--- config.mk ---
export PLATFORM = ihp-sg13g2
export DESIGN_NAME = pipe_hazard_ctrl
export DESIGN_NICKNAME = d
export VERILOG_FILES = /design/src/rtl/pipe_hazard_ctrl.sv
export SDC_FILE = /design/constraint.sdc
export NUM_CORES = 1
export LEC_CHECK = 0
export BUFFER_PORTS_ARGS = -buffer_cell sg13g2_buf_2
export CORE_AREA = 20 20 86 89
export DETAILED_ROUTE_END_ITERATION = 10
export DIE_AREA = 0 0 106 109
export PLACE_DENSITY = 0.69
export SLEW_MARGIN = 0
export SYNTH_ARGS = -nofsm -noshare
export SYNTH_HDL_FRONTEND = slang
export SYNTH_SLANG_ARGS = --single-unit
export TNS_END_PERCENT = 50
--- constraint.sdc ---
create_clock -name clk -period 1.6 [get_ports clk]
set_input_delay 0.08 -clock clk [delete_from_list [all_inputs] [get_ports clk]]
set_output_delay 0.08 -clock clk [all_outputs]
set_load 0.02 [all_outputs]
--- src/rtl/pipe_hazard_ctrl.sv ---
// rtl/pipe_hazard_ctrl.sv - hazard, stall, flush and operand-forwarding control for the in-order pipeline
module pipe_hazard_ctrl #(
   parameter int REG_AW     = 3,
   parameter int FWD_STAGES = 2,
   parameter int LOAD_LAT   = 1,
   parameter bit ZERO_REG   = 1'b0,
   localparam int FW        = $clog2(FWD_STAGES + 1)
) (
   input  logic              clk,
   input  logic              rst,
   input  logic              id_valid,
   input  logic [REG_AW-1:0] id_rs1,
   input  logic              id_rs1_used,
   input  logic [REG_AW-1:0] id_rs2,
   input  logic              id_rs2_used,
   input  logic [REG_AW-1:0] id_rd,
   input  logic              id_we,
   input  logic              id_is_load,
   input  logic              id_halt,
   input  logic              ex_redirect,
   output logic              stall,
   output logic              ex_bubble,
   output logic              flush_if_id,
   output logic [FW-1:0]     fwd_sel_a,
   output logic [FW-1:0]     fwd_sel_b,
   output logic              halted
);

   // First stage (counted from EX = 0, MEM = 1) at which load data can be forwarded
   localparam int LRS = 1 + LOAD_LAT;

   // Halt sequencing: a halt freezes issue immediately, and is reported once it drains out
   typedef enum logic [1:0] {
      HS_RUN    = 2'd0,
      HS_PEND   = 2'd1,
      HS_HALTED = 2'd2
   } halt_state_t;

   halt_state_t halt_state, halt_state_nxt;

   // In-flight writer tracker: index 0 is EX, index k is k stages past EX
   logic [FWD_STAGES:0]             e_v;
   logic [FWD_STAGES:0]             e_we;
   logic [FWD_STAGES:0]             e_ld;
   logic [FWD_STAGES:0]             e_hlt;
   logic [FWD_STAGES:0][REG_AW-1:0] e_rd;

   logic              halt_pend;
   logic              halt_retire;
   logic              issue;
   logic              haz_a, haz_b;
   logic [FW-1:0]     sel_a, sel_b;
   logic [FW:0]       res_a, res_b;

   // Resolve one operand against the tracker. Result is {hazard, select}.
   // The youngest (lowest index) matching writer wins. A writer that will already
   // have written back when the consumer reaches EX is served by the register file.
   function automatic logic [FW:0] resolve(
      input logic [REG_AW-1:0]             r,
      input logic                          used,
      input logic [FWD_STAGES:0]           v,
      input logic [FWD_STAGES:0]           we,
      input logic [FWD_STAGES:0]           ld,
      input logic [FWD_STAGES:0][REG_AW-1:0] rd
   );
      logic [FW:0] res;
      logic        found;
      res   = '0;
      found = 1'b0;
      for (int j = 0; j <= FWD_STAGES; j++) begin
         if (!found && used && v[j] && we[j] && (rd[j] == r) &&
             !(ZERO_REG && (r == '0))) begin
            found = 1'b1;
            if (j + 1 > FWD_STAGES) begin
               res = '0;
            end else if (ld[j] && (j + 1 < LRS)) begin
               res = {1'b1, {FW{1'b0}}};
            end else begin
               res = {1'b0, FW'(j + 1)};
            end
         end
      end
      return res;
   endfunction

   // Operand dependency resolution for the instruction currently in ID
   always_comb begin
      res_a = resolve(id_rs1, id_rs1_used, e_v, e_we, e_ld, e_rd);
      res_b = resolve(id_rs2, id_rs2_used, e_v, e_we, e_ld, e_rd);
      haz_a = res_a[FW];
      haz_b = res_b[FW];
      sel_a = res_a[FW-1:0];
      sel_b = res_b[FW-1:0];
   end

   assign halt_pend   = (halt_state != HS_RUN);
   assign halt_retire = e_v[FWD_STAGES] & e_hlt[FWD_STAGES];
   assign halted      = (halt_state == HS_HALTED);

   // Pipeline control: a redirect discards the ID instruction and overrides any stall
   always_comb begin
      stall       = (((haz_a | haz_b) & id_valid) | halt_pend) & ~ex_redirect;
      ex_bubble   = stall | ex_redirect;
      flush_if_id = ex_redirect;
      issue       = id_valid & ~stall & ~ex_redirect & ~halt_pend;
   end

   // Halt state next-state logic
   always_comb begin
      halt_state_nxt = halt_state;
      case (halt_state)
         HS_RUN:    if (issue && id_halt) halt_state_nxt = HS_PEND;
         HS_PEND:   if (halt_retire)      halt_state_nxt = HS_HALTED;
         HS_HALTED: halt_state_nxt = HS_HALTED;
         default:   halt_state_nxt = HS_RUN;
      endcase
   end

   // Halt state register
   always_ff @(posedge clk) begin
      if (rst) begin
         halt_state <= HS_RUN;
      end else begin
         halt_state <= halt_state_nxt;
      end
   end

   // Tracker shift: every entry advances each cycle, EX is refilled only on issue
   always_ff @(posedge clk) begin
      if (rst) begin
         e_v   <= '0;
         e_we  <= '0;
         e_ld  <= '0;
         e_hlt <= '0;
         e_rd  <= '0;
      end else begin
         e_v   <= {e_v[FWD_STAGES-1:0],   issue};
         e_we  <= {e_we[FWD_STAGES-1:0],  issue & id_we};
         e_ld  <= {e_ld[FWD_STAGES-1:0],  issue & id_is_load};
         e_hlt <= {e_hlt[FWD_STAGES-1:0], issue & id_halt};
         e_rd  <= {e_rd[FWD_STAGES-1:0],  id_rd};
      end
   end

   // Forwarding selects for the instruction entering EX; a bubble reads the register file
   always_ff @(posedge clk) begin
      if (rst) begin
         fwd_sel_a <= '0;
         fwd_sel_b <= '0;
      end else if (issue) begin
         fwd_sel_a <= sel_a;
         fwd_sel_b <= sel_b;
      end else begin
         fwd_sel_a <= '0;
         fwd_sel_b <= '0;
      end
   end

endmodule
==> results_dict.tcl, run 1 <==
set metrics [dict create \
    synth_cells 84 \
    setup_viol 0 \
    final_cells 135 \
    crit_fanout 4 \
    cts_setup_buffers 0 \
    drive_gt1_frac 0.2296 \
    cts-resized-gates 0 \
    root_buffer "buf_2" \
    rsz0062_at_grt "false" \
    die-height_um 109 \
    synth-seq-cells 21 \
    synth_area_leaders "dfrbpq_1 (61%), nor2b_1 (8.1%), xnor2_1 (6.9%)" \
    initial_core_util 0.3959 \
    clkLatencyLatePin_ns 0.19 \
    core_um2 4226 \
    maxSlewHeadroom 0.8976 \
    drv_cap 0 \
    fin_crit_ns 1.310 \
    min_path_type "input pin to register" \
    outcome "finished clean" \
    skew_ns 0.005550 \
    finalHoldViolCount 0 \
    leakagePower_nw 140.4 \
    ys_seq_area_frac 0.6150 \
    grt_pass1_wl_um 4384 \
    viasPerCell 4.800 \
    r2r_end "e_we[0]" \
    antenna_found_initial 0 \
    pin_count 26 \
    num_rows 17 \
    overflow 0 \
    path_clk_slew_ns 0.07 \
    drv_slew 0 \
    arrival_ns 1.23 \
    area_growth_pct 24.95 \
    wirelength_um 2735 \
    clock_sinks 21 \
    fanout_violations 0 \
    synth_top_area_frac 0.6150 \
    die-width_um 106 \
    reg2reg_depth 4 \
    io_buffers 25 \
    first_pass_iters 4 \
    reg2reg_from "e_rd[1]" \
    ys_warn_count 1 \
    holdBufCountCts 0 \
    worstSetupPathType "register to primary output" \
    finalCritPeriodShare 0.8187 \
    diodes 0 \
    synth_cell_type_count 19 \
    start_kind "register" \
    crit_start "e_rd[1]" \
    synth_area_um2 1673 \
    die-area_um2 11550 \
    cts_buffer_depth 2 \
    max_freq_ghz 0.7634 \
    regToRegSetupSlack_ns 0.57 \
    cts_tree "built" \
    dp_cells 127 \
    powerDensity_nw_per_um2 462.3 \
    grt_pass1_vias 693 \
    htree_levels 2 \
    drt_iter0_markers 19 \
    synthFlopType "dfrbpq_1" \
    antenna_left 0 \
    drc 0 \
    syn_avg_cell_area_um2 19.92 \
    worst_pin_slew_ns 0.2566 \
    yosys.area.top_type "dfrbpq_1" \
    crit_required_ns 1.52 \
    grt_max_degree 9 \
    grt_use_total 0.03675 \
    endpoint "stall" \
    ir_drop_mv 2.117 \
    vias 648 \
    final_util 0.4946 \
    wl_per_cell_um 20.26 \
    gp_routability_congestion 0.4744 \
    fill_cells 252 \
    cts_inserted_buffers 5 \
    dp_hpwl_um 2242 \
    finalNetCount 152 \
    crit_path_end_kind "primary output" \
    finalSetupTns_ns 0 \
    tapcell.inserted 0 \
]
==> cells in the mapped netlist, types with 2 or more instances <==
| cell | n |
|---|---|
| and3_1 | 4 |
| nand4_1 | 4 |
| xor2_1 | 4 |
| buf_1 | 2 |
| xnor2_1 | 8 |
| and2_1 | 2 |
| dfrbpq_1 | 21 |
| nor3_1 | 5 |
| nand2_1 | 4 |
| a21oi_1 | 2 |
| nor2_1 | 6 |
| nor2b_1 | 15 |
==> stage by stage <==
step                setup slack [ns]  power (mW)  hold slack (ns)  cell area [µm²]
floorplan                     0.6669      0.7730           0.1697             1818
global placement              0.5568      0.7975           0.2343             2029
detailed placement            0.5341      0.7982           0.2348             2029
CTS                           0.2966      0.9730          0.01992             2090
global route                  0.1984       1.004         0.002688             2090
finish                        0.2901      0.9662          0.02581             2090
==> worst min-delay path by stage <==
stage / startpoint / end / slack, ns / depth (start not counted)
global route: id_rd[2] / e_rd[2] / 0.003 / 2
global placement: id_rd[1] / e_rd[1] / 0.23 / 2
finish: id_rd[1] / e_rd[1] / 0.03 / 2
detailed placement: id_rd[1] / e_rd[1] / 0.23 / 2
floorplan: id_rs1_used / fwd_sel_a[1] / 0.17 / 2
CTS: id_rd[1] / e_rd[1] / 0.02 / 2
==> cells by family (layout without fill, tap and decap cells) <==
kind of cell | Yosys count | count (layout) | synth area share
AO/OA/AOI/OAI | 5 | 5 | 0.03254
XOR/XNOR | 12 | 12 | 0.1041
buffers and inverters | 3 | 34 | 0.01410
flip-flops | 21 | 21 | 0.6150
other | 1 | 21 | 0.004338
AND/OR/NAND/NOR | 42 | 42 | 0.2299
==> power by group <==
| group | total [mW] | internal, mW | switching [mW] |
|---|---|---|---|
| clock | 0.181 | 0.0681 | 0.113 |
| sequential | 0.725 | 0.719 | 0.00577 |
| combinational | 0.0608 | 0.0313 | 0.0295 |
==> metal layers <==
layer,GRT usage,wire (µm),share of wire
Metal5,0,0,0
Metal4,0.002452,107,0.039
Metal3,0.05149,1014,0.37
Metal2,0.09849,1613,0.59
==> placed cells by master, fill, tap and decap left out, drive strengths merged, types with 2 or more instances in the layout <==
| cell type | count |
|---|---|
| nand4 | 4 |
| dfrbpq | 21 |
| buf | 31 |
| and3 | 4 |
| xor2 | 4 |
| nand2 | 4 |
| and2 | 2 |
| nor3 | 5 |
| tiehi | 21 |
| inv | 3 |
| nor2 | 6 |
| xnor2 | 8 |
| a21oi | 3 |
| nor2b | 15 |
==> sequential cells by signal (all words and copies together) (netlist names) <==
name and flops:
e_hlt 3, e_rd 6, fwd_sel_b 2, fwd_sel_a 2, halt_state 2, e_we 2
e_v 3, e_ld 1
==> layout make-up <==
class | instances | area [µm²] | area share
flip-flops and latches | 21 | 1029 | 0.4922
multi-input cells | 59 | 613.3 | 0.2934
repair buffers | 26 | 234.1 | 0.1120
tie cells | 21 | 152.4 | 0.07292
clock buffers | 5 | 45.36 | 0.02170
clock inverters | 3 | 16.33 | 0.007812
==> critical path, cell delays in order (launching register included) <==
cell and delay [ns]:
dfrbpq_1 0.23, xnor2_1 0.11, nand4_1 0.26, a21o_1 0.22, a21oi_1 0.09, buf_2 0.12
(Power assumes the default switching activity.)
==> run 2: changes to the inputs <==
--- a/config.mk
+++ b/config.mk
@@ -5,11 +5,12 @@
 export SDC_FILE = /design/constraint.sdc
 export NUM_CORES = 1
 export LEC_CHECK = 0
+export ABC_AREA = 1
 export BUFFER_PORTS_ARGS = -buffer_cell sg13g2_buf_2
 export CORE_AREA = 20 20 86 89
 export DETAILED_ROUTE_END_ITERATION = 10
 export DIE_AREA = 0 0 106 109
-export PLACE_DENSITY = 0.69
+export PLACE_DENSITY = 0.7
 export SLEW_MARGIN = 0
 export SYNTH_ARGS = -nofsm -noshare
 export SYNTH_HDL_FRONTEND = slang
==> constraint.sdc (replaced) <==
create_clock -name clk -period 1.3 [get_ports clk]
set_input_delay 0.065 -clock clk [delete_from_list [all_inputs] [get_ports clk]]
set_output_delay 0.065 -clock clk [all_outputs]
set_load 0.02 [all_outputs]
==> results_dict.tcl, run 2 <==
set metrics [dict create \
    fanout_violations 0 \
    start_kind "register" \
    leakagePower_nw 136.2 \
    min_path_type "input pin to register" \
    crit_path_end_kind "register" \
    grt_use_total 0.03910 \
    synth_most_common_cell "dfrbpq_1" \
    skew_ns 0.005023 \
    gp_routability_congestion 0.4836 \
    dp_cells 134 \
    synth_top_area_frac 0.6117 \
    synthFlopType "dfrbpq_1" \
    wl_per_cell_um 19.80 \
    finalNetCount 164 \
    final_cells 147 \
    synthMuxAreaShare 0 \
    worst_pin_slew_ns 0.1670 \
    grt_pass1_vias 709 \
    wirelength_um 2911 \
    regMostFlops "e_rd" \
    drv_slew 0 \
    finalCritPeriodShare 0.8724 \
    largest_reg_flops 6 \
    synth_area_leaders "dfrbpq_1 (61%), xor2_1 (10%), nor2b_1 (9.7%)" \
    die-width_um 106 \
    synth_compound_area_frac 0.01079 \
    dp_hpwl_um 2455 \
    clock_sinks 21 \
    finalSetupTns_ns 0 \
    vias 672 \
    power_mw 1.212 \
    core_um2 4226 \
    die-area_um2 11550 \
    drt_iter0_markers 46 \
    fin_crit_ns 1.134 \
    synth_cells 90 \
    dp_slack_ns 0.1601 \
    ys_warn_count 1 \
    dpl-instance-area_um2 2047 \
    cts_buffer_depth 2 \
    arrival_ns 1.19 \
    viasPerCell 4.571 \
    synth-seq-cells 21 \
    htree_levels 2 \
    drv_cap 0 \
    synth_area_um2 1682 \
    synthSimpleGateAreaFrac 0.2416 \
    initial_core_util 0.3980 \
    final_util 0.5161 \
    pin_count 26 \
    io_buffers 25 \
    outcome "finished clean" \
    final_cell_mix "buf_2 (30), dfrbpq_1 (21), tiehi (21)" \
    drc 0 \
    layout_commonest_cell "buf_2" \
    area_growth_pct 29.67 \
    first_pass_iters 4 \
    holdWs_ns 0.02356 \
    maxSlewHeadroom 0.9334 \
    max_freq_ghz 0.8818 \
    grt_max_degree 9 \
    synthTopCellsByCount "dfrbpq_1 (21), nor2b_1 (18), xor2_1 (12)" \
    crit_required_ns 1.36 \
    antenna_found_initial 0 \
    root_buffer "buf_2" \
    cts_tree "built" \
    path_clk_slew_ns 0.06 \
    synth_xor_area_frac 0.1036 \
    worst_slack_ns 0.1659 \
    worstSetupPathType "register to register" \
    synth_comb_area_leader "simple AND/OR/NAND/NOR gates" \
    syn_avg_cell_area_um2 18.69 \
    antenna_left 0 \
    largestRegisters "e_rd x6, e_hlt x3, e_v x3" \
    synth_cell_type_count 15 \
    ir_drop_mv 5.299 \
    tapcell.inserted 0 \
    fin_area_um2 2181 \
    cts_inserted_buffers 5 \
    num_rows 17 \
    grt_pass1_wl_um 4658 \
    overflow 0 \
    finalHoldViolCount 0 \
    setup_viol 0 \
    clkLatencyLatePin_ns 0.19 \
    diodes 0 \
    drive_gt1_frac 0.2381 \
    ys_seq_area_frac 0.6117 \
    die-height_um 109 \
    rsz0062_at_grt "false" \
    crit_fanout 8 \
    yosys.area.top_type "dfrbpq_1" \
    powerDensity_nw_per_um2 555.9 \
]
## run 2: where the power goes
group	internal (mW)	switching [mW]
sequential	0.888	0.00860
combinational	0.0506	0.0464
clock	0.0837	0.135
total	1.02	0.190
## run 2: cells by family (layout without fill, tap and decap cells)
kind of cell	after synthesis	in the layout
AOI/OAI and AO/OA	2	2
xor gates and xnor gates	12	12
buffers and inverters	8	45
DFF	21	21
other	1	21
and+or+nand+nor	46	46
## run 2: worst paths after layout
check	startpoint	endpoint	slack, ns	cells after the start
min reg2reg	e_hlt[1]	e_hlt[2]	0.27	1
min	rst	e_hlt[1]	0.02	2
max reg2reg	e_rd[2]	fwd_sel_a[0]	0.17	9
max	e_rd[2]	fwd_sel_a[0]	0.17	9
## run 2: cell type report
cell class	instances	area, µm²
Multi-Input combinational cell	60	598.8
Sequential cell	21	1029
Tie cell	21	152.4
Fill cell	251	2045
Inverter	6	32.66
Timing Repair Buffer	31	306.6
Clock inverter	3	16.33
Clock buffer	5	45.36
## run 2: per-layer routing
metal | wire (µm) | global-route usage
Metal5 | 0 | 0
Metal3 | 1051 | 0.05117
Metal4 | 66 | 0
Metal2 | 1793 | 0.1120
## run 2: what timing repair did
action,in CTS,in global routing
hold endpoints to repair,0,4
resized for setup,0,0
setup endpoints to repair,0,1
hold buffers,0,4
setup buffers,0,1
## run 2: critical path, stage by stage, from the launching register on
cell and delay [ns]:
dfrbpq_1 0.23, xor2_1 0.13, nor2_1 0.06, nand2_2 0.04, nand2_1 0.06, nand2_2 0.04
nand3_1 0.13, nor2_2 0.08, nand2_2 0.11, nor3_1 0.11
